This run uses the ASAP7 PDK with modified .lib files. The gates' delay, capacitance and power values were changed, so the results differ from those of the original ASAP7. The other PDK files (.lef, .gds, wire RC) are unchanged.

## src/rtl/mem_bus_sequencer_if.sv

```systemverilog
// Request/bus bundle between the fetch/data requesters and the sequencer.
// The slave side is the sequencer; the master side drives the requests.
interface mem_bus_sequencer_if;
  logic       fetch_req;
  logic [7:0] fetch_addr;
  logic       fetch_done;
  logic [7:0] fetch_rdata;
  logic       mem_req;
  logic       mem_we;
  logic [7:0] mem_addr;
  logic [7:0] mem_wdata;
  logic       mem_done;
  logic [7:0] mem_rdata;
  logic [7:0] bus_in;
  logic [7:0] bus_out;
  logic       rom_ram;
  logic       addr_data;
  logic       bus_we;
  logic       busy;

  modport slave (
    input  fetch_req, fetch_addr,
    input  mem_req, mem_we, mem_addr, mem_wdata,
    input  bus_in,
    output fetch_done, fetch_rdata,
    output mem_done, mem_rdata,
    output bus_out, rom_ram, addr_data, bus_we, busy
  );

  modport master (
    output fetch_req, fetch_addr,
    output mem_req, mem_we, mem_addr, mem_wdata,
    output bus_in,
    input  fetch_done, fetch_rdata,
    input  mem_done, mem_rdata,
    input  bus_out, rom_ram, addr_data, bus_we, busy
  );
endinterface

```

## src/rtl/mem_bus_sequencer.sv

```systemverilog
// Shares one multiplexed address/data bus between instruction fetch
// and data memory with alternating arbitration.
module mem_bus_sequencer #(
  parameter int unsigned WAIT_CYCLES = 1
) (
  input logic          clk,
  input logic          reset,
  mem_bus_sequencer_if.slave bus
);

  typedef enum logic [2:0] {
    IDLE,
    ADDR,
    WAIT,
    DATA,
    DONE
  } state_t;

  localparam logic [3:0] WLOAD =
    (WAIT_CYCLES == 0) ? 4'd0 : 4'(WAIT_CYCLES - 1);
  localparam logic HAS_WAIT = (WAIT_CYCLES != 0);

  state_t     state_q, state_d;
  logic [3:0] wait_q, wait_d;
  logic       src_q, src_d;
  logic       we_q, we_d;
  logic [7:0] addr_q, addr_d;
  logic [7:0] wdata_q, wdata_d;
  logic       last_q, last_d;
  logic [7:0] frd_q, mrd_q;

  logic       any_req;
  logic       grant_mem;

  logic [7:0] bus_out_c;
  logic       rom_ram_c;
  logic       addr_data_c;
  logic       bus_we_c;
  logic       busy_c;
  logic       fdone_c;
  logic       mdone_c;

  // On a tie the requester not served last wins (last_q: 1 = mem).
  always_comb begin
    any_req   = bus.fetch_req | bus.mem_req;
    grant_mem = bus.mem_req & (~bus.fetch_req | ~last_q);
  end

  // Next-state and request latching.
  always_comb begin
    state_d = state_q;
    wait_d  = wait_q;
    src_d   = src_q;
    we_d    = we_q;
    addr_d  = addr_q;
    wdata_d = wdata_q;
    last_d  = last_q;
    unique case (state_q)
      IDLE: begin
        if (any_req) begin
          src_d   = grant_mem;
          last_d  = grant_mem;
          we_d    = grant_mem & bus.mem_we;
          addr_d  = grant_mem ? bus.mem_addr : bus.fetch_addr;
          wdata_d = grant_mem ? bus.mem_wdata : 8'h00;
          state_d = ADDR;
        end
      end
      ADDR: begin
        if (HAS_WAIT) begin
          wait_d  = WLOAD;
          state_d = WAIT;
        end else begin
          state_d = DATA;
        end
      end
      WAIT: begin
        if (wait_q == 4'd0) begin
          state_d = DATA;
        end else begin
          wait_d = wait_q - 4'd1;
        end
      end
      DATA: state_d = DONE;
      DONE: state_d = IDLE;
      default: state_d = IDLE;
    endcase
  end

  // Bus phase and completion outputs decoded from the current state.
  always_comb begin
    bus_out_c   = 8'h00;
    rom_ram_c   = 1'b0;
    addr_data_c = 1'b0;
    bus_we_c    = 1'b0;
    busy_c      = 1'b1;
    fdone_c     = 1'b0;
    mdone_c     = 1'b0;
    unique case (state_q)
      IDLE: busy_c = 1'b0;
      ADDR: begin
        bus_out_c   = addr_q;
        rom_ram_c   = src_q;
        addr_data_c = 1'b1;
      end
      WAIT: begin
        bus_out_c = addr_q;
        rom_ram_c = src_q;
      end
      DATA: begin
        rom_ram_c = src_q;
        if (we_q) begin
          bus_out_c = wdata_q;
          bus_we_c  = 1'b1;
        end
      end
      DONE: begin
        fdone_c = ~src_q;
        mdone_c = src_q;
      end
      default: busy_c = 1'b0;
    endcase
  end

  // State, latches and read-data capture at the end of a read DATA cycle.
  always_ff @(posedge clk) begin
    if (reset) begin
      state_q <= IDLE;
      wait_q  <= 4'd0;
      src_q   <= 1'b0;
      we_q    <= 1'b0;
      addr_q  <= 8'h00;
      wdata_q <= 8'h00;
      last_q  <= 1'b1;
      frd_q   <= 8'h00;
      mrd_q   <= 8'h00;
    end else begin
      state_q <= state_d;
      wait_q  <= wait_d;
      src_q   <= src_d;
      we_q    <= we_d;
      addr_q  <= addr_d;
      wdata_q <= wdata_d;
      last_q  <= last_d;
      if (state_q == DATA && !we_q) begin
        if (src_q) begin
          mrd_q <= bus.bus_in;
        end else begin
          frd_q <= bus.bus_in;
        end
      end
    end
  end

  assign bus.bus_out     = bus_out_c;
  assign bus.rom_ram     = rom_ram_c;
  assign bus.addr_data   = addr_data_c;
  assign bus.bus_we      = bus_we_c;
  assign bus.busy        = busy_c;
  assign bus.fetch_done  = fdone_c;
  assign bus.mem_done    = mdone_c;
  assign bus.fetch_rdata = frd_q;
  assign bus.mem_rdata   = mrd_q;

endmodule
```

## src/flat_wrapper.sv

```systemverilog
// flat-port wrapper written by rule: the top's interface ports become plain ports
module mem_bus_sequencer_flat 
#(
  parameter int unsigned WAIT_CYCLES = 1
)
  (clk, reset, bus_fetch_req, bus_fetch_addr, bus_mem_req, bus_mem_we, bus_mem_addr, bus_mem_wdata, bus_bus_in, bus_fetch_done, bus_fetch_rdata, bus_mem_done, bus_mem_rdata, bus_bus_out, bus_rom_ram, bus_addr_data, bus_bus_we, bus_busy);
  mem_bus_sequencer_if bus_i ();
  input logic clk;
  input logic reset;
  input wire logic [$bits(bus_i.fetch_req)-1:0] bus_fetch_req;
  input wire logic [$bits(bus_i.fetch_addr)-1:0] bus_fetch_addr;
  input wire logic [$bits(bus_i.mem_req)-1:0] bus_mem_req;
  input wire logic [$bits(bus_i.mem_we)-1:0] bus_mem_we;
  input wire logic [$bits(bus_i.mem_addr)-1:0] bus_mem_addr;
  input wire logic [$bits(bus_i.mem_wdata)-1:0] bus_mem_wdata;
  input wire logic [$bits(bus_i.bus_in)-1:0] bus_bus_in;
  output wire logic [$bits(bus_i.fetch_done)-1:0] bus_fetch_done;
  output wire logic [$bits(bus_i.fetch_rdata)-1:0] bus_fetch_rdata;
  output wire logic [$bits(bus_i.mem_done)-1:0] bus_mem_done;
  output wire logic [$bits(bus_i.mem_rdata)-1:0] bus_mem_rdata;
  output wire logic [$bits(bus_i.bus_out)-1:0] bus_bus_out;
  output wire logic [$bits(bus_i.rom_ram)-1:0] bus_rom_ram;
  output wire logic [$bits(bus_i.addr_data)-1:0] bus_addr_data;
  output wire logic [$bits(bus_i.bus_we)-1:0] bus_bus_we;
  output wire logic [$bits(bus_i.busy)-1:0] bus_busy;
  assign bus_i.fetch_req = bus_fetch_req;
  assign bus_i.fetch_addr = bus_fetch_addr;
  assign bus_i.mem_req = bus_mem_req;
  assign bus_i.mem_we = bus_mem_we;
  assign bus_i.mem_addr = bus_mem_addr;
  assign bus_i.mem_wdata = bus_mem_wdata;
  assign bus_i.bus_in = bus_bus_in;
  assign bus_fetch_done = bus_i.fetch_done;
  assign bus_fetch_rdata = bus_i.fetch_rdata;
  assign bus_mem_done = bus_i.mem_done;
  assign bus_mem_rdata = bus_i.mem_rdata;
  assign bus_bus_out = bus_i.bus_out;
  assign bus_rom_ram = bus_i.rom_ram;
  assign bus_addr_data = bus_i.addr_data;
  assign bus_bus_we = bus_i.bus_we;
  assign bus_busy = bus_i.busy;
  mem_bus_sequencer #(.WAIT_CYCLES(WAIT_CYCLES)) u_core (.clk(clk), .reset(reset), .bus(bus_i));
endmodule
```

## config.mk

```make
export PLATFORM = asap7
export DESIGN_NAME = mem_bus_sequencer_flat
export DESIGN_NICKNAME = d
export VERILOG_FILES = /design/src/rtl/mem_bus_sequencer_if.sv /design/src/rtl/mem_bus_sequencer.sv /design/src/flat_wrapper.sv
export SDC_FILE = /design/constraint.sdc
export NUM_CORES = 1
export LEC_CHECK = 0
export ABC_AREA = 1
export BUFFER_PORTS_ARGS = -buffer_cell BUFx2_ASAP7_75t_R
export CORE_UTILIZATION = 55
export CORNER = TC
export CTS_CLUSTER_SIZE = 12
export DETAILED_ROUTE_END_ITERATION = 8
export PLACE_DENSITY = 0.9
export SYNTH_ARGS = -nofsm -noshare
export SYNTH_HDL_FRONTEND = slang
export SYNTH_SLANG_ARGS = --single-unit
export TC_NLDM_LIB_FILES = /design/modified/asap7sc7p5t_AO_RVT_TT_nldm_211120.lib /design/modified/asap7sc7p5t_INVBUF_RVT_TT_nldm_220122.lib /design/modified/asap7sc7p5t_OA_RVT_TT_nldm_211120.lib /design/modified/asap7sc7p5t_SIMPLE_RVT_TT_nldm_211120.lib /design/modified/asap7sc7p5t_SEQ_RVT_TT_nldm_220123.lib
```

## constraint.sdc

```tcl
# times in ps, capacitances in fF
create_clock -name clk -period 370 [get_ports clk]
set_input_delay 37 -clock clk [delete_from_list [all_inputs] [get_ports clk]]
set_output_delay 37 -clock clk [all_outputs]
set_load 2 [all_outputs]
```

## asap7_excerpts/config.mk

```make
# Some lines of asap7/config.mk
# A value set with ?= is a default, which the design's own settings replace.
export DONT_USE_CELLS          = *x1p*_ASAP7* *xp*_ASAP7*
export DONT_USE_CELLS          += SDF* ICG*
export MIN_ROUTING_LAYER       ?= M2
export MIN_CLK_ROUTING_LAYER   ?= M4
export MAX_ROUTING_LAYER       ?= M7
```

## asap7_excerpts/tech.lef

```lef
# Some lines of asap7/lef/asap7_tech_1x_201209.lef
LAYER M1
  TYPE ROUTING ;
  DIRECTION VERTICAL ;
  PITCH 0.036 ;
  WIDTH 0.018 ;
END M1
LAYER M2
  TYPE ROUTING ;
  DIRECTION HORIZONTAL ;
  WIDTH 0.018 ;
  PITCH 0.045 0.036 ;
END M2
LAYER M3
  TYPE ROUTING ;
  DIRECTION VERTICAL ;
  PITCH 0.036 ;
  WIDTH 0.018 ;
END M3
LAYER M4
  TYPE ROUTING ;
  DIRECTION HORIZONTAL ;
  PITCH 0.048 ;
  WIDTH 0.024 ;
END M4
LAYER M5
  TYPE ROUTING ;
  DIRECTION VERTICAL ;
  PITCH 0.048 ;
  WIDTH 0.024 ;
END M5
LAYER M6
  TYPE ROUTING ;
  DIRECTION HORIZONTAL ;
  PITCH 0.064 ;
  WIDTH 0.032 ;
END M6
LAYER M7
  TYPE ROUTING ;
  DIRECTION VERTICAL ;
  PITCH 0.064 ;
  WIDTH 0.032 ;
  TYPE ROUTING ;
  DIRECTION VERTICAL ;
END M7
# Some lines of asap7/lef/asap7sc7p5t_28_R_1x_220121a.lef
SITE asap7sc7p5t
  CLASS CORE ;
  SIZE 0.054 BY 0.270 ;
END asap7sc7p5t
```

## asap7_excerpts/setRC.tcl

```tcl
# Some lines of asap7/setRC.tcl
# kohm/um and fF/um, for estimates until the routed wires are extracted.
set_layer_rc -layer M2 -resistance 4.62311E-02 -capacitance 1.84542E-01
set_layer_rc -layer M3 -resistance 3.63251E-02 -capacitance 1.53955E-01
set_layer_rc -layer M4 -resistance 2.03083E-02 -capacitance 1.89434E-01
set_layer_rc -layer M5 -resistance 1.93005E-02 -capacitance 1.71593E-01
set_layer_rc -layer M6 -resistance 1.18619E-02 -capacitance 1.76146E-01
set_layer_rc -layer M7 -resistance 1.25311E-02 -capacitance 1.47030E-01
set_wire_rc -signal -resistance 3.23151E-02 -capacitance 1.73323E-01
set_wire_rc -clock -resistance 5.13971E-02 -capacitance 1.44549E-01
```

## asap7_excerpts/modified/cells.lib

```liberty
/* modified .lib (not the original values) */
/* Excerpt of the modified library that the flow read. It holds, for a selection of cell families,
   the type with the most instances after synthesis (run 1). It also covers part of the worst setup
   path after layout (run 1). Some of that path's arcs have their delay table, with only the index
   points near the path's slews and loads. Where several tables fit an arc's edges, the slowest sets
   its delay; tables that set no delay on this path are left out. Further tables are examples, with
   their first few index points only. All files have the units and conditions of the first. Other
   cells, attributes and tables are omitted. */
/* /design/modified/asap7sc7p5t_AO_RVT_TT_nldm_211120.lib (modified) */
library (asap7sc7p5t_AO_RVT_TT_nldm_211120) {
  delay_model : table_lookup;
  capacitive_load_unit (1,ff);
  leakage_power_unit : "1pW";
  time_unit : "1ps";
  voltage_unit : "1V";
  input_threshold_pct_fall : 50;
  input_threshold_pct_rise : 50;
  nom_voltage : 0.7;
  output_threshold_pct_fall : 50;
  output_threshold_pct_rise : 50;
  slew_lower_threshold_pct_fall : 10;
  slew_lower_threshold_pct_rise : 10;
  slew_upper_threshold_pct_fall : 90;
  slew_upper_threshold_pct_rise : 90;
  lu_table_template (delay_template_7x7_x1) {
    variable_1 : input_net_transition;
    variable_2 : total_output_net_capacitance;
  }
  cell (AOI211x1_ASAP7_75t_R) {
    area : 0.17496;
    leakage_power () {
      value : 64.7056;
    }
    pin (Y) {
      direction : output;
      function : "(!A1 * !B * !C) + (!A2 * !B * !C)";
      timing () {
        related_pin : "A1";
        timing_sense : negative_unate;
        timing_type : combinational;
        cell_rise (delay_template_7x7_x1) {
          index_1 ("5, 10");
          index_2 ("0.72, 1.44, 2.88");
          values ( \
            "15.9421, 20.9777, 30.9929", \
            "17.5057, 22.5548, 32.5879" \
          );
        }
      }
    }
    pin (A1) {
      direction : input;
      capacitance : 0.895274;
    }
    pin (A2) {
      direction : input;
      capacitance : 0.986513;
    }
    pin (B) {
      direction : input;
      capacitance : 0.959932;
    }
    pin (C) {
      direction : input;
      capacitance : 1.05097;
    }
  }
}
/* /design/modified/asap7sc7p5t_INVBUF_RVT_TT_nldm_220122.lib (modified) */
library (asap7sc7p5t_INVBUF_RVT_TT_nldm_211120) {
  lu_table_template (delay_template_7x7_x1) {
    variable_1 : input_net_transition;
    variable_2 : total_output_net_capacitance;
  }
  power_lut_template (power_template_7x7_x1) {
    variable_1 : input_transition_time;
    variable_2 : total_output_net_capacitance;
  }
  cell (BUFx2_ASAP7_75t_R) {
    area : 0.0729;
    leakage_power () {
      value : 92.7697;
    }
    pin (Y) {
      direction : output;
      function : "A";
      timing () {
        related_pin : "A";
        timing_sense : positive_unate;
        timing_type : combinational;
        cell_rise (delay_template_7x7_x1) {
          index_1 ("20, 40");
          index_2 ("1.44, 2.88, 5.76");
          values ( \
            "16.2116, 18.6259, 23.0206", \
            "20.1692, 22.6592, 27.0997" \
          );
        }
      }
    }
    pin (A) {
      direction : input;
      capacitance : 0.667849;
    }
  }
  cell (INVx1_ASAP7_75t_R) {
    area : 0.04374;
    leakage_power () {
      value : 34.788;
    }
    pin (Y) {
      direction : output;
      function : "!A";
      timing () {
        related_pin : "A";
        timing_sense : negative_unate;
        timing_type : combinational;
        cell_rise (delay_template_7x7_x1) {
          index_1 ("10, 20, 40");
          index_2 ("0.72, 1.44");
          values ( \
            "7.22047, 9.6412", \
            "9.62236, 12.6729", \
            "13.0226, 17.1798" \
          );
        }
      }
      internal_power () {
        related_pin : "A";
        rise_power (power_template_7x7_x1) {
          index_1 ("5, 10, 20");
          index_2 ("0.72, 1.44");
          values ( \
            "0.137381, 0.140975", \
            "0.131348, 0.134739", \
            "0.129232, 0.131376" \
          );
        }
      }
    }
    pin (A) {
      direction : input;
      capacitance : 0.681921;
    }
  }
}
/* /design/modified/asap7sc7p5t_OA_RVT_TT_nldm_211120.lib (modified) */
library (asap7sc7p5t_OA_RVT_TT_nldm_211120) {
  lu_table_template (delay_template_7x7_x1) {
    variable_1 : input_net_transition;
    variable_2 : total_output_net_capacitance;
  }
  cell (OAI21x1_ASAP7_75t_R) {
    area : 0.11664;
    leakage_power () {
      value : 67.2408;
    }
    pin (Y) {
      direction : output;
      function : "(!A1 * !A2) + (!B)";
    }
    pin (A1) {
      direction : input;
      capacitance : 1.01228;
    }
    pin (A2) {
      direction : input;
      capacitance : 0.866772;
    }
    pin (B) {
      direction : input;
      capacitance : 1.13813;
    }
  }
  cell (OAI22x1_ASAP7_75t_R) {
    area : 0.1458;
    pin (Y) {
      direction : output;
      function : "(!A1 * !A2) + (!B1 * !B2)";
      timing () {
        related_pin : "B1";
        timing_sense : negative_unate;
        timing_type : combinational;
        when : "(A1 * A2 * !B2)";
        cell_rise (delay_template_7x7_x1) {
          index_1 ("40, 80, 160");
          index_2 ("0.72, 1.44");
          values ( \
            "24.0869, 28.2191", \
            "30.9614, 36.1248", \
            "40.7279, 47.4708" \
          );
        }
      }
    }
    pin (A1) {
      direction : input;
      capacitance : 0.973946;
    }
    pin (A2) {
      direction : input;
      capacitance : 1.09946;
    }
    pin (B1) {
      direction : input;
      capacitance : 0.890661;
    }
    pin (B2) {
      direction : input;
      capacitance : 1.02083;
    }
  }
}
/* /design/modified/asap7sc7p5t_SIMPLE_RVT_TT_nldm_211120.lib (modified) */
library (asap7sc7p5t_SIMPLE_RVT_TT_nldm_211120) {
  lu_table_template (delay_template_7x7_x1) {
    variable_1 : input_net_transition;
    variable_2 : total_output_net_capacitance;
  }
  power_lut_template (power_template_7x7_x1) {
    variable_1 : input_transition_time;
    variable_2 : total_output_net_capacitance;
  }
  cell (AND3x1_ASAP7_75t_R) {
    area : 0.08748;
    leakage_power () {
      value : 68.5168;
    }
    pin (Y) {
      direction : output;
      function : "(A * B * C)";
    }
    pin (A) {
      direction : input;
      capacitance : 0.731296;
    }
    pin (B) {
      direction : input;
      capacitance : 0.685739;
    }
    pin (C) {
      direction : input;
      capacitance : 0.68484;
    }
  }
  cell (AND3x2_ASAP7_75t_R) {
    area : 0.10206;
    pin (Y) {
      direction : output;
      function : "(A * B * C)";
      timing () {
        related_pin : "B";
        timing_sense : positive_unate;
        timing_type : combinational;
        cell_rise (delay_template_7x7_x1) {
          index_1 ("10, 20");
          index_2 ("11.52, 23.04");
          values ( \
            "38.9526, 56.1595", \
            "40.6575, 57.8608" \
          );
        }
      }
    }
    pin (A) {
      direction : input;
      capacitance : 0.732168;
    }
    pin (B) {
      direction : input;
      capacitance : 0.682998;
    }
    pin (C) {
      direction : input;
      capacitance : 0.724301;
    }
  }
  cell (NAND2x1_ASAP7_75t_R) {
    area : 0.08748;
    leakage_power () {
      value : 57.4784;
    }
    pin (Y) {
      direction : output;
      function : "(!A) + (!B)";
    }
    pin (A) {
      direction : input;
      capacitance : 1.04959;
    }
    pin (B) {
      direction : input;
      capacitance : 1.04975;
    }
  }
  cell (NAND2x2_ASAP7_75t_R) {
    area : 0.1458;
    pin (Y) {
      direction : output;
      function : "(!A) + (!B)";
      timing () {
        related_pin : "B";
        timing_sense : negative_unate;
        timing_type : combinational;
        cell_fall (delay_template_7x7_x1) {
          index_1 ("20, 40, 80");
          index_2 ("5.76, 11.52, 23.04");
          values ( \
            "23.2456, 33.9048, 55.519", \
            "30.3394, 42.806, 64.2992", \
            "39.17, 56.3198, 81.7642" \
          );
        }
      }
    }
    pin (A) {
      direction : input;
      capacitance : 2.03737;
    }
    pin (B) {
      direction : input;
      capacitance : 2.16189;
    }
  }
  cell (NOR2x1_ASAP7_75t_R) {
    area : 0.08748;
    leakage_power () {
      value : 33.6457;
    }
    pin (Y) {
      direction : output;
      function : "(!A * !B)";
      timing () {
        related_pin : "A";
        timing_sense : negative_unate;
        timing_type : combinational;
        cell_rise (delay_template_7x7_x1) {
          index_1 ("5, 10, 20");
          index_2 ("0.72, 1.44, 2.88");
          values ( \
            "6.83716, 8.90402, 12.9758", \
            "7.94484, 10.028, 14.1209", \
            "9.70351, 12.0216, 16.1364" \
          );
        }
      }
      internal_power () {
        related_pin : "B";
        rise_power (power_template_7x7_x1) {
          index_1 ("5, 10, 20");
          index_2 ("0.72, 1.44, 2.88");
          values ( \
            "0.19843, 0.202319, 0.205114", \
            "0.192139, 0.198123, 0.199783", \
            "0.18782, 0.191008, 0.194551" \
          );
        }
      }
    }
    pin (A) {
      direction : input;
      capacitance : 1.17159;
    }
    pin (B) {
      direction : input;
      capacitance : 1.1901;
    }
  }
  cell (OR3x1_ASAP7_75t_R) {
    area : 0.08748;
    leakage_power () {
      value : 71.1263;
    }
    pin (Y) {
      direction : output;
      function : "(A) + (B) + (C)";
      timing () {
        related_pin : "A";
        timing_sense : positive_unate;
        timing_type : combinational;
        cell_rise (delay_template_7x7_x1) {
          index_1 ("5, 10, 20");
          index_2 ("0.72, 1.44");
          values ( \
            "9.97853, 12.2737", \
            "11.2353, 13.5262", \
            "13.3915, 15.688" \
          );
        }
      }
    }
    pin (A) {
      direction : input;
      capacitance : 0.573764;
    }
    pin (B) {
      direction : input;
      capacitance : 0.53647;
    }
    pin (C) {
      direction : input;
      capacitance : 0.536748;
    }
  }
  cell (XOR2x2_ASAP7_75t_R) {
    area : 0.16038;
    leakage_power () {
      value : 148.363;
    }
    pin (Y) {
      direction : output;
      function : "(A * !B) + (!A * B)";
      timing () {
        related_pin : "A";
        timing_sense : positive_unate;
        timing_type : combinational;
        when : "!B";
        cell_rise (delay_template_7x7_x1) {
          index_1 ("5, 10, 20");
          index_2 ("1.44, 2.88, 5.76");
          values ( \
            "17.022, 19.9089, 24.8565", \
            "17.9134, 20.7983, 25.7458", \
            "19.5663, 22.4377, 27.368" \
          );
        }
      }
    }
    pin (A) {
      direction : input;
      capacitance : 0.884004;
    }
    pin (B) {
      direction : input;
      capacitance : 0.93315;
    }
  }
}
/* /design/modified/asap7sc7p5t_SEQ_RVT_TT_nldm_220123.lib (modified) */
library (asap7sc7p5t_SEQ_RVT_TT_nldm_220123) {
  lu_table_template (delay_template_7x7) {
    variable_1 : input_net_transition;
    variable_2 : total_output_net_capacitance;
  }
  power_lut_template (passive_power_template_7x1) {
    variable_1 : input_transition_time;
  }
  cell (DFFHQNx1_ASAP7_75t_R) {
    area : 0.2916;
    leakage_power () {
      value : 94.1922;
    }
    pin (QN) {
      direction : output;
      function : "IQN";
      timing () {
        related_pin : "CLK";
        timing_sense : non_unate;
        timing_type : rising_edge;
        cell_fall (delay_template_7x7) {
          index_1 ("20, 40");
          index_2 ("1.44, 2.88, 5.76");
          values ( \
            "42.2859, 48.6053, 58.0519", \
            "46.5644, 52.8824, 62.3306" \
          );
        }
      }
    }
    pin (CLK) {
      direction : input;
      capacitance : 0.631399;
      internal_power () {
        when : "(!D * !QN)";
        fall_power (passive_power_template_7x1) {
          index_1 ("5, 10, 20");
          values ( \
            "0.510715, 0.50766, 0.50241" \
          );
        }
      }
    }
    pin (D) {
      direction : input;
      capacitance : 0.743233;
    }
    ff (IQN,IQNN) {
      clocked_on : "CLK";
      next_state : "!D";
    }
  }
}
```

(results with the modified .lib)
The excerpt's cells in the synthesized netlist (run 1)
cells by type
  cell                           number  area (µm²)
  NOR2x1                         68      5.949
  INVx1                          51      2.231
  DFFHQNx1                       42      12.247
  AND3x1                         25      2.187
  BUFx2                          10      0.729
  OAI21x1                        9       1.050
  OAI22x1                        8       1.166
  NAND2x1                        8       0.700
  XOR2x2                         3       0.481
  OR3x1                          3       0.262
  AOI211x1                       1       0.175
  NAND2x2                        1       0.146
  AND3x2                         1       0.102
  types not in the excerpt (12)  68      8.267
  all cells                      298     35.692

Cell delays on the worst setup path of the routed design (run 1)
With extracted wires. A load is pins plus wire; the timer also models wire resistance, so a delay can differ from the table's value at that load.

start of the path
  path kind = reg2out
  launch clock arrival = 41.4 ps

arcs
  cell      pins       transitions   input wire delay (ps)  slew at the input (ps)  fanout  load (fF)  cell delay (ps)  arrival at the output (ps)
  DFFHQNx1  CLK to QN  rise to fall  0.0                    32.9                    5       3.40       53.0             94.4
  INVx1     A to Y     fall to rise  0.2                    29.7                    2       1.37       14.5             109.0
  AND3x2    B to Y     rise to rise  0.1                    16.5                    20      17.80      48.3             157.5
  NAND2x2   B to Y     rise to fall  1.4                    66.6                    9       8.96       43.8             202.7
  OAI22x1   B1 to Y    fall to rise  0.7                    60.4                    1       1.13       30.2             233.6
  BUFx2     A to Y     rise to rise  0.2                    36.1                    1       2.11       20.5             254.3

at the end point
  data arrival time = 254.5 ps
  data required time = 333.0 ps
  setup slack = 78.5 ps

(results with the modified .lib)
==> results of run 1 <==
-- cells in the mapped netlist (all sizes together) --
| library cell | number |
|---|---|
| NOR2 | 70 |
| INV | 54 |
| DFFHQN | 42 |
| AND3 | 26 |
| NOR3 | 22 |
| BUF | 19 |
| AND4 | 16 |
| AND2 | 14 |
| NAND2 | 9 |
| OAI21 | 9 |
| OAI22 | 8 |
| OR3 | 3 |
| XOR2 | 3 |
| AOI211 | 1 |
| OA211 | 1 |
| OA21 | 1 |
-- worst register-to-register path: cells and delay by family, from the launching register on --
family / cells / stage delay [ps]
AND/OR/NAND/NOR: 3 / 90
buffers and inverters: 1 / 50
flip-flops: 1 / 72
-- power groups by stage --
| stage | clock (mW) | combinational [mW] | sequential, mW |
|---|---|---|---|
| after global placement | 0 | 0.135 | 0.156 |
| after CTS | 0.0874 | 0.138 | 0.151 |
| after global routing | 0.0911 | 0.143 | 0.152 |
| after floorplan | 0 | 0.125 | 0.152 |
| after detailed placement | 0 | 0.137 | 0.156 |
| final | 0.0864 | 0.137 | 0.151 |
-- final timing paths --
| check | end | depth (start not counted) | startpoint |
|---|---|---|---|
| min | u_core.wdata_q[1] | 4 | bus_mem_wdata[1] |
| max | bus_bus_out[6] | 5 | u_core.state_q[1] |
| max reg2reg | u_core.bus.mem_rdata[2] | 4 | u_core.src_q |
| min reg2reg | u_core.bus.fetch_rdata[4] | 3 | u_core.bus.fetch_rdata[4] |
-- logic make-up (layout without fill, tap and decap cells) --
| kind of cell | Yosys count | count (layout) |
|---|---|---|
| buffers and inverters | 73 | 129 |
| flip-flops | 42 | 42 |
| AO/OA/AOI/OAI | 20 | 20 |
| AND/OR/NAND/NOR | 160 | 160 |
| XOR/XNOR | 3 | 3 |
-- layout make-up --
class	instances	area [um2]	share of cell area
repair buffers	67	4.90	0.119
inverters	54	2.43	0.0593
clock inverters	1	0.0729	0.00177
well taps	58	1.69	0.0412
clock buffers	7	0.554	0.0135
multi-input cells	183	19.2	0.467
flip-flops and latches	42	12.2	0.298
-- state kept, by name (all words and copies together) (netlist names) --
signal / cells
u_core.wait_q: 4
u_core.state_q: 3
u_core.src_q: 1
u_core.addr_q: 8
u_core.wdata_q: 8
u_core.bus.mem_rdata: 8
u_core.we_q: 1
u_core.bus.fetch_rdata: 8
u_core.last_q: 1
-- layout by cell type (no fill, tap or decap), types with 8 or more instances in the layout --
master                Yosys  final
BUFx2_ASAP7_75t_R        10     72
NOR2x1_ASAP7_75t_R       68     68
INVx1_ASAP7_75t_R        51     51
DFFHQNx1_ASAP7_75t_R     42     42
AND3x1_ASAP7_75t_R       25     25
NOR3x1_ASAP7_75t_R       22     22
AND4x1_ASAP7_75t_R       16     16
AND2x2_ASAP7_75t_R       13     13
OAI21x1_ASAP7_75t_R       9      9
OAI22x1_ASAP7_75t_R       8      8
NAND2x1_ASAP7_75t_R       8      8
-- metal layers --
metal	wire length (um)	track usage	vias up	share of wire
M1	-	-	1043	-
M7	0	0	-	0
M5	20	0.0243	0	0.032
M4	69	0.0400	31	0.11
M2	228	0.152	1282	0.36
M3	311	0.165	141	0.49
M6	0	0	0	0
-- stage by stage --
stage	setup WS, ps	hold WS (ps)	power, mW	std cells	util
floorplan	180	50.7	0.278	298	-
global placement	132	50.8	0.291	404	0.646
detailed placement	128	50.9	0.293	404	0.646
CTS	76.6	12.9	0.376	412	0.656
global route	66.3	11.1	0.385	412	0.656
finish	78.5	12.9	0.374	412	0.656
==> results by group, run 1 <==
Clocking
  • Number of resized instances in the post-cts repair step: 0
  • TritonCTS clock tree: done
  • TritonCTS sink count: between 40 and 50
  • Number of levels in the clock H-tree: 2
  • Post CTS Setup Buffer Count: 0
  • Clock-pin slew reported for the worst setup and hold paths after clock tree synthesis: between 30 and 40 ps
  • Clock latency at the later pin of the worst-skew pair: 42 ps
  • Root Buffer Master: BUFx2_ASAP7_75t_R
  • Number of buffers added by the clock tree synthesis step: 5
  • Maximum clock path buffer count: 2
  • Hold_buf cts: 0

Route
  • Router iterations before antenna repair: 4
  • Detailed-route via count: ~2500
  • Total routed wirelength: approximately 630 um
  • Wire length per cell after detailed routing: about 1.5 um
  • Remaining design rule violation count: 0
  • Detail Route Antenna Nets: 0
  • Vias per Instance: 6.06
  • Starting DRT DRC Count: between 40 and 50

Timing
  • Setup clock skew after layout: around 4.0 ps
  • Time the worst path needs with I/O delays and setup: roughly 300 ps
  • Max-slew violation count: 0
  • Number of endpoints with negative hold slack in the final report: 0
  • Final total negative setup slack: 0 ps
  • Ratio of final minimum period to clock period: 0.788
  • Tightest Pin Transition: ~120 ps
  • Max frequency: around 3400 MHz
  • Unrepaired setup endpoints after global routing: no
  • Endpoints failing setup: 0
  • Slew headroom: 0.629

Floorplanning
  • Ports placed on the boundary: between 60 and 70
  • Core outline area: about 63 um2
  • Starting density of the core: 0.570
  • Cell Rows: 29
  • Die area: 101 um2
  • Vertical die dimension: a little over 10 um
  • Chip width: roughly 10 um

Setup path
  • Type of destination of the critical path: output port
  • Peak fanout along the critical path: 20
  • Largest delay contributor family on the critical path: simple AND/OR/NAND/NOR gates
  • Slowest Stage Delay on Critical Path: 53 ps
  • Critical Path Start Type: flop
  • Required @ worst endpoint: between 300 and 400 ps
  • Worst path arrival time: about 250 ps
  • Type of the setup path with the least slack: reg2out
  • Critical path cell sequence: INVx1, AND3x2, NAND2x2, OAI22x1, BUFx2
  • Standard cell with the maximum stage delay on the critical path: DFFHQNx1_ASAP7_75t_R
  • Total buffers and inverters traversed by the critical path: 2
  • Register-to-register path setup slack: 148 ps

Cells and area
  • FILL cells: about 300
  • Fraction of layout instances using a drive strength above 1: 0.285
  • # nets final: 390
  • Post-Layout Inst Area: slightly above 40 um2
  • ANT cells: 0
  • Area growth from synthesis to layout: 15.1%

GRT
  • Number of global-route vias before repair: 2386
  • GR Util All Layers: 0.0784
  • Global-route wire length before repair: between 1000 and 1500 um
  • Remaining Overflow, GRT: 0
  • Pin count of the biggest net entering global routing: 37

Synth
  • Compound-cell area share of the yosys netlist: 0.0731
  • Area share of and/or/nand/nor cells after synthesis: 0.451
  • Synth Net Count: about 340
  • Cell count after synthesis: 298
  • Distinct cell type count of the synthesized netlist: 25
  • Leading area contributor after synthesis: DFFHQNx1_ASAP7_75t_R
  • Top post-synthesis cells by area: DFFHQNx1_ASAP7_75t_R, NOR2x1_ASAP7_75t_R, NOR3x1_ASAP7_75t_R, INVx1_ASAP7_75t_R, AND3x1_ASAP7_75t_R
  • Mean area per synthesized cell: about 0.12 um2
  • Fraction of synthesized cell area taken by the top area cell type: 0.343
  • Synthesized area: 35.7 um2
  • Xor and xnor area share after synthesis: 0.0135
  • Adder and majority gate portion of the synthesized area: 0
  • Seq cells post-synth: 42
  • Synth warn: 1
  • Largest family of logic cells by synthesized area: simple AND/OR/NAND/NOR gates
  • Post-synthesis sequential area ratio: 0.343

Place
  • Number of buffers inserted by port buffering: 66
  • HPWL after DPL: just under 500 um
  • Total cell area at the placement stage: between 40 and 50 um2
  • GPL Wtd Cong: between 0.5 and 0.6

Pwr
  • Sw frac: 0.386
  • Cell internal power dissipation: between 0.2 and 0.25 mW
  • Fraction of power consumed by sequential logic: 0.403
  • Peak ir drop on the vdd network: roughly 0.003 V
  • LEAKAGE: about 18 nW
  • Pwr per Cell Area: between 9000 and 10000 mW/mm2
  • Relative contribution of combinational cells to total power: 0.366
  • Clock power share: 0.231
  • Switching Power: ~0.14 mW

Run status
  • Outcome: finished clean

Hold path
  • Worst min path class: in2reg

Flow run
  • Max Cap Violations: 0
Power figures use the tool's default switching activity.
==> inputs of run 2 (changes only) <==
clock period = 300 ps   (was 370 ps; I/O delays follow)
(results with the modified .lib)
==> run 2 against run 1 <==
Largest cell class unchanged. Largest power group unchanged. Via count is 2.7% lower. Clock-buffer cell count decreased by 1. Highest routed layer unchanged. Global-route usage is essentially flat.
==> results by group, run 2 (synthesis gave the netlist of run 1 again) <==
Cells and area
  • Leading cell type in the layout, fill and taps excluded: BUFx2_ASAP7_75t_R (unchanged)
  • # nets final: 392 (was 390)
  • Fraction of layout instances using a drive strength above 1: 0.287 (was 0.285)
  • ANT cells: 0 (unchanged)
  • Commonest cells after routing, fill and taps aside: BUFx2_ASAP7_75t_R, NOR2x1_ASAP7_75t_R, INVx1_ASAP7_75t_R, DFFHQNx1_ASAP7_75t_R, AND3x1_ASAP7_75t_R (unchanged)
  • Area growth from synthesis to layout: 15.4% (was 15.1%)
  • Filler-free cell count of the finished design: 413 (was 412)
  • Core utilization of the finished layout: 0.658 (was 0.656)

Clocking
  • Number of resized instances in the post-cts repair step: 0 (unchanged)
  • Clock-pin slew reported for the worst setup and hold paths after clock tree synthesis: 34 ps (was 36 ps)
  • Hold_buf cts: 0 (unchanged)
  • TritonCTS clock tree: done (unchanged)
  • Root Buffer Master: BUFx2_ASAP7_75t_R (unchanged)
  • Clock latency at the later pin of the worst-skew pair: 42 ps (about the same)
  • Maximum clock path buffer count: 2 (unchanged)
  • TritonCTS sink count: 42 (unchanged)
  • Post CTS Setup Buffer Count: 0 (unchanged)
  • Number of buffers added by the clock tree synthesis step: 5 (unchanged)
  • Number of levels in the clock H-tree: 2 (unchanged)

Place
  • Number of buffers inserted by port buffering: 66 (unchanged)
  • GPL Wtd Cong: 0.528 (was 0.532)
  • HPWL after DPL: 492 um (was 494 um)
  • Number of placed instances, taps included: 406 (was 404)

Setup path
  • Critical Path Start Type: flop (unchanged)
  • Peak fanout along the critical path: 20 (unchanged)
  • Type of the setup path with the least slack: reg2out (unchanged)
  • Worst path arrival time: 259 ps (was 255 ps)
  • Type of destination of the critical path: output port (unchanged)
  • Worst reg-to-reg path cell count: 5 (was 4)
  • Required @ worst endpoint: 270 ps (was 333 ps)

Run status
  • Outcome: finished clean (unchanged)

Pwr
  • Peak ir drop on the vdd network: 0.00337 V (was 0.00292 V)
  • Pwr per Cell Area: 11100 mW/mm2 (was 9110 mW/mm2)
  • LEAKAGE: 18.0 nW (was 17.8 nW)

Timing
  • Setup clock skew after layout: 4.17 ps (was 3.96 ps)
  • Ratio of final minimum period to clock period: 0.965
  • Slew headroom: 0.659 (was 0.629)
  • Max frequency: 3460 MHz
  • Max-slew violation count: 0 (unchanged)
  • Endpoints failing setup: 0 (unchanged)
  • Time the worst path needs with I/O delays and setup: 289 ps
  • Unrepaired setup endpoints after global routing: no (unchanged)
  • Number of endpoints with negative hold slack in the final report: 0 (unchanged)
  • Final total negative setup slack: 0 ps (unchanged)
  • Tightest Pin Transition: 109 ps (was 119 ps)

GRT
  • Remaining Overflow, GRT: 0 (unchanged)
  • Global-route wire length before repair: 1020 um (was 1030 um)
  • GR Util All Layers: 0.0788 (was 0.0784)
  • Number of global-route vias before repair: 2386 (unchanged)
  • Pin count of the biggest net entering global routing: 37 (unchanged)

Floorplanning
  • Vertical die dimension: 10.1 um (unchanged)
  • Die area: 101 um2 (unchanged)
  • Ports placed on the boundary: 67 (unchanged)
  • Chip width: 10.1 um (unchanged)
  • Core outline area: 62.6 um2 (unchanged)
  • Starting density of the core: 0.570 (unchanged)
  • Cell Rows: 29 (unchanged)

Route
  • Router iterations before antenna repair: 4 (unchanged)
  • Detail Route Antenna Nets: 0 (unchanged)
  • Detail Route M3 WL: 304 um (was 311 um)
  • Detailed-route via count: 2430 (was 2497)
  • Starting DRT DRC Count: 37 (was 48)
  • Remaining design rule violation count: 0 (unchanged)
  • Routed wire length on M4: 72 um (was 69 um)
  • Length of routed wiring on M2: 229 um (was 228 um)
  • Vias per Instance: 5.88 (was 6.06)
  • Total routed wirelength: 628 um (was 629 um)
  • Wire length per cell after detailed routing: 1.52 um (was 1.53 um)

Hold path
  • Worst min path class: in2reg (unchanged)
  • Cell depth of the worst hold path: 4 (unchanged)

Flow run
  • Max Cap Violations: 0 (unchanged)
run 2: worst paths after layout:
path,startpoint,endpoint,slack (ps)
setup / recovery,u_core.state_q[1],bus_bus_out[0],11
setup reg to reg,u_core.state_q[1],u_core.bus.fetch_rdata[7],82
hold reg to reg,u_core.bus.mem_rdata[0],u_core.bus.mem_rdata[0],50
hold / removal,bus_mem_wdata[3],u_core.wdata_q[3],6
run 2: worst max-delay path: stages (launching register included):
cell,delay (ps)
DFFHQNx1_ASAP7_75t_R,54
INVx1_ASAP7_75t_R,15
AND3x2_ASAP7_75t_R,48
NAND2x2_ASAP7_75t_R,45
OAI22x1_ASAP7_75t_R,29
BUFx2_ASAP7_75t_R,21
run 2: stage by stage:
stage / power (mW) / worst slack (ps) / hold WS (ps) / area (um2)
final: 0.459 / 10.6 / 5.90 / 41.2
after global placement: 0.360 / 68.6 / 50.7 / 40.6
after global routing: 0.473 / 0.802 / 3.45 / 41.2
after floorplan: 0.343 / 117 / 43.7 / 35.7
after CTS: 0.460 / 12.5 / 5.49 / 41.2
after detailed placement: 0.363 / 64.0 / 51.0 / 40.6
run 2: final cells by class:
type                    count  area (um2)
fillers                   335        21.4
multi-input cells         183        19.2
flip-flops and latches     42        12.2
repair buffers             69        5.07
inverters                  54        2.43
well taps                  58        1.69
clock buffers               6       0.481
clock inverters             1      0.0875
run 2: where the power goes:
part | total (mW) | switching (mW) | internal (mW)
registers | 0.183 | 0.0142 | 0.169
logic | 0.172 | 0.0995 | 0.0729
clock network | 0.103 | 0.0656 | 0.0374
run 2: routing by layer:
layer  vias to the layer above  GRT usage  part of all wire
M1                        1046          -                 -
M2                        1231      0.157              0.36
M3                         126      0.164              0.48
M4                          27     0.0412              0.11
M5                           0     0.0200             0.035
M6                           0          0                 0
M7                           -          0                 0
==> inputs of run 3 (changes only) <==
ABC_AREA = default   (was 1)
CORE_UTILIZATION = 54   (was 55)
PLACE_DENSITY = 0.94   (was 0.9)
(results with the modified .lib)
==> run 3 against run 2 <==
Wire length fell by 3.0%. Sequential share of layout area rose by 4.0 points. Power fell by 15%. Hold slack improved by 4.5 ps. Area after synthesis fell by 7.7%. Final area fell by 12%. Clock-buffer cell count fell by 1. Worst setup slack improved by 20 ps. Cell count fell by 14%. Clock skew rose by 0.44 ps. Combinational power fell by 35%. Flip-flop and latch count did not move. Highest routed layer unchanged.
==> results by group, run 3 <==
Pwr
  • Peak ir drop on the vdd network: 0.00290 V (was 0.00337 V)
  • Sw frac: 0.353 (was 0.391)
  • Fraction of power consumed by sequential logic: 0.457 (was 0.400)
  • LEAKAGE: 18.3 nW (was 18.0 nW)
  • Sum of internal, switching and leakage power: 0.391 mW (was 0.459 mW)
  • Cell internal power dissipation: 0.253 mW (was 0.280 mW)
  • Pwr per Cell Area: 10800 mW/mm2 (was 11100 mW/mm2)
  • Switching Power: 0.138 mW (was 0.179 mW)
  • Relative contribution of combinational cells to total power: 0.284 (was 0.376)
  • Clock power share: 0.259 (was 0.224)

Timing
  • Tightest Pin Transition: 128 ps (was 109 ps)
  • Unrepaired setup endpoints after global routing: no (unchanged)
  • Final total negative setup slack: 0 ps (unchanged)
  • Endpoints failing setup: 0 (unchanged)
  • Max-slew violation count: 0 (unchanged)
  • Max frequency: 3720 MHz (was 3460 MHz)
  • Number of endpoints with negative hold slack in the final report: 0 (unchanged)
  • Setup clock skew after layout: 4.60 ps (was 4.17 ps)
  • Time the worst path needs with I/O delays and setup: 269 ps (was 289 ps)
  • Slew headroom: 0.600 (was 0.659)
  • Ratio of final minimum period to clock period: 0.896 (was 0.965)

Route
  • Detailed-route via count: 2322 (was 2430)
  • Starting DRT DRC Count: 32 (was 37)
  • Remaining design rule violation count: 0 (unchanged)
  • Wire length per cell after detailed routing: 1.71 um (was 1.52 um)
  • Detail Route Antenna Nets: 0 (unchanged)
  • Vias per Instance: 6.52 (was 5.88)
  • Router iterations before antenna repair: 4 (unchanged)
  • Total routed wirelength: 609 um (was 628 um)

Cells and area
  • Commonest cells after routing, fill and taps aside: BUFx2_ASAP7_75t_R, DFFHQNx1_ASAP7_75t_R, INVx1_ASAP7_75t_R, OA211x2_ASAP7_75t_R, NAND2x1_ASAP7_75t_R (was BUFx2_ASAP7_75t_R, NOR2x1_ASAP7_75t_R, INVx1_ASAP7_75t_R, DFFHQNx1_ASAP7_75t_R, AND3x1_ASAP7_75t_R)
  • FILL cells: 285 (was 335)
  • Core utilization of the finished layout: 0.618 (was 0.658)
  • Fraction of layout instances using a drive strength above 1: 0.440 (was 0.287)
  • Leading cell type in the layout, fill and taps excluded: BUFx2_ASAP7_75t_R (unchanged)
  • # nets final: 336 (was 392)
  • Area growth from synthesis to layout: 10.2% (was 15.4%)
  • FF+latch area: 12.2 um2 (unchanged)
  • ANT cells: 0 (unchanged)
  • Area taken by multi-input logic gates: 15.1 um2 (was 19.2 um2)

Setup path
  • Type of the setup path with the least slack: reg2out (unchanged)
  • Register-to-register path setup slack: 56 ps (was 82 ps)
  • R2r startpoint: u_core.state_q[1] (unchanged)
  • Critical Path Start Type: flop (unchanged)
  • Destination of the worst register-to-register timing path: u_core.addr_q[1] (was u_core.bus.fetch_rdata[7])
  • Required @ worst endpoint: 270 ps (about the same)
  • Type of destination of the critical path: output port (unchanged)
  • Worst reg-to-reg path cell count: 5 (unchanged)
  • Worst path arrival time: 239 ps (was 259 ps)
  • Peak fanout along the critical path: 9 (was 20)

Place
  • Number of buffers inserted by port buffering: 66 (unchanged)
  • HPWL after DPL: 452 um (was 492 um)
  • GPL Wtd Cong: 0.523 (was 0.528)

GRT
  • Remaining Overflow, GRT: 0 (unchanged)
  • Global-route wire length before repair: 973 um (was 1020 um)
  • GR Util All Layers: 0.0767 (was 0.0788)
  • Number of global-route vias before repair: 2247 (was 2386)
  • Pin count of the biggest net entering global routing: 29 (was 37)

Run status
  • Outcome: finished clean (unchanged)

Hold path
  • Cell depth of the worst hold path: 4 (unchanged)
  • Endpoint with the worst hold slack: u_core.wdata_q[5] (was u_core.wdata_q[3])
  • Worst min path class: in2reg (unchanged)
  • Hold path startpoint: bus_mem_wdata[5] (was bus_mem_wdata[3])

Floorplanning
  • Cell Rows: 28 (was 29)
  • Vertical die dimension: 9.81 um (was 10.1 um)
  • Starting density of the core: 0.561 (was 0.570)
  • Die area: 96.3 um2 (was 101 um2)
  • Chip width: 9.81 um (was 10.1 um)
  • Core outline area: 58.8 um2 (was 62.6 um2)
  • Ports placed on the boundary: 67 (unchanged)

Synth
  • Post-synthesis sequential area ratio: 0.372 (was 0.343)
  • Cell count after synthesis: 265 (was 298)
  • Library cell with the highest instance count after synthesis: DFFHQNx1_ASAP7_75t_R (was NOR2x1_ASAP7_75t_R)
  • Seq cells post-synth: 42 (unchanged)
  • Synth Net Count: 302 (was 335)
  • Synth warn: 1 (unchanged)
  • Most frequent cells after synthesis: DFFHQNx1_ASAP7_75t_R, INVx1_ASAP7_75t_R, OA211x2_ASAP7_75t_R (was NOR2x1_ASAP7_75t_R, INVx1_ASAP7_75t_R, DFFHQNx1_ASAP7_75t_R)
  • Distinct cell type count of the synthesized netlist: 29 (was 25)
  • Fraction of synthesized cell area taken by the top area cell type: 0.372 (was 0.343)
  • Asr flop ratio synth: 0 (unchanged)
  • Top post-synthesis cells by area: DFFHQNx1_ASAP7_75t_R, OA211x2_ASAP7_75t_R, NAND2x1_ASAP7_75t_R, INVx1_ASAP7_75t_R, BUFx2_ASAP7_75t_R (was DFFHQNx1_ASAP7_75t_R, NOR2x1_ASAP7_75t_R, NOR3x1_ASAP7_75t_R, INVx1_ASAP7_75t_R, AND3x1_ASAP7_75t_R)
  • Dominant synthesized flop cell: DFFHQNx1_ASAP7_75t_R (unchanged)
  • Synthesized area: 33.0 um2 (was 35.7 um2)
  • Leading area contributor after synthesis: DFFHQNx1_ASAP7_75t_R (unchanged)
  • Mean area per synthesized cell: 0.124 um2 (was 0.120 um2)

Clocking
  • Number of resized instances in the post-cts repair step: 0 (unchanged)
  • Root Buffer Master: BUFx2_ASAP7_75t_R (unchanged)
  • Number of buffers added by the clock tree synthesis step: 5 (unchanged)
  • Clock latency at the later pin of the worst-skew pair: 43 ps (was 42 ps)
  • Post CTS Setup Buffer Count: 0 (unchanged)
  • Hold_buf cts: 0 (unchanged)
  • Number of levels in the clock H-tree: 2 (unchanged)
  • Maximum clock path buffer count: 2 (unchanged)
  • TritonCTS clock tree: done (unchanged)
  • Clock-pin slew reported for the worst setup and hold paths after clock tree synthesis: 37 ps (was 34 ps)
  • TritonCTS sink count: 42 (unchanged)

Flow run
  • Max Cap Violations: 0 (unchanged)
run 3: cell count changes in the layout (fill, tap and decap cells not counted), moves of 10 or more:
cell,delta
AND3x1_ASAP7_75t_R,-20
AND4x1_ASAP7_75t_R,-14
AOI21x1_ASAP7_75t_R,+10
INVx1_ASAP7_75t_R,-16
NAND2x1_ASAP7_75t_R,+20
NOR2x1_ASAP7_75t_R,-63
NOR3x1_ASAP7_75t_R,-22
OA211x2_ASAP7_75t_R,+33
run 3: cell type report:
cell class / instances / area share
repair buffers: 69 / 0.141
flip-flops and latches: 42 / 0.337
inverters: 36 / 0.0438
multi-input cells: 145 / 0.416
well taps: 56 / 0.0450
clock buffers: 5 / 0.0100
clock inverters: 3 / 0.00642
run 3: kinds of logic (layout without fill, tap and decap cells):
| logic type | after synthesis | after routing | share of synthesized area |
|---|---|---|---|
| buffers and inverters | 78 | 113 | 0.171 |
| DFF | 42 | 42 | 0.372 |
| xor gates and xnor gates | 2 | 2 | 0.00973 |
| and+or+nand+nor | 78 | 78 | 0.219 |
| AOI/OAI and AO/OA | 65 | 65 | 0.229 |
run 3: how the worst max path moves through the flow:
stage | depth (start not counted) | end | start | slack, ps
6_report | 4 | bus_bus_out[7] | u_core.state_q[2] | 31
5_1_grt | 4 | bus_bus_out[1] | u_core.state_q[2] | 21
4_1_cts | 4 | bus_bus_out[7] | u_core.state_q[1] | 8
3_5_place_dp | 4 | bus_bus_out[7] | u_core.state_q[1] | 59
3_3_place_gp | 4 | bus_bus_out[7] | u_core.state_q[1] | 63
2_1_floorplan | 7 | u_core.bus.mem_rdata[5] | u_core.state_q[0] | 111
run 3: layer usage:
metal / wire length [um] / GRT usage
M7: 0 / 0
M6: 0 / 0
M5: 44 / 0.0432
M2: 213 / 0.157
M4: 53 / 0.0276
M3: 297 / 0.147
run 3: stage by stage:
step | instances | hold WS, ps | instance area, um2 | worst slack (ps)
6_report | 356 | 10.4 | 36.3 | 31.1
5_1_grt | 356 | 8.75 | 36.3 | 21.3
4_1_cts | 356 | 10.2 | 36.3 | 7.99
3_5_place_dp | 348 | 52.3 | 35.7 | 59.5
3_3_place_gp | 348 | 50.8 | 35.7 | 63.0
2_1_floorplan | 265 | 46.9 | 33.0 | 111
run 3: critical path, cell delays in order (launching register included):
cell and delay, ps:
DFFHQNx1_ASAP7_75t_R 63, INVx1_ASAP7_75t_R 21, OR4x1_ASAP7_75t_R 56, OAI22x1_ASAP7_75t_R 32, BUFx2_ASAP7_75t_R 22
run 3: power by group through the flow:
stage,Sequential (mW),Clock (mW),Combinational [mW]
detailed placement,0.185,0,0.110
floorplan,0.180,0,0.109
CTS,0.178,0.102,0.110
global route,0.179,0.107,0.115
finish,0.179,0.101,0.111
global placement,0.185,0,0.108
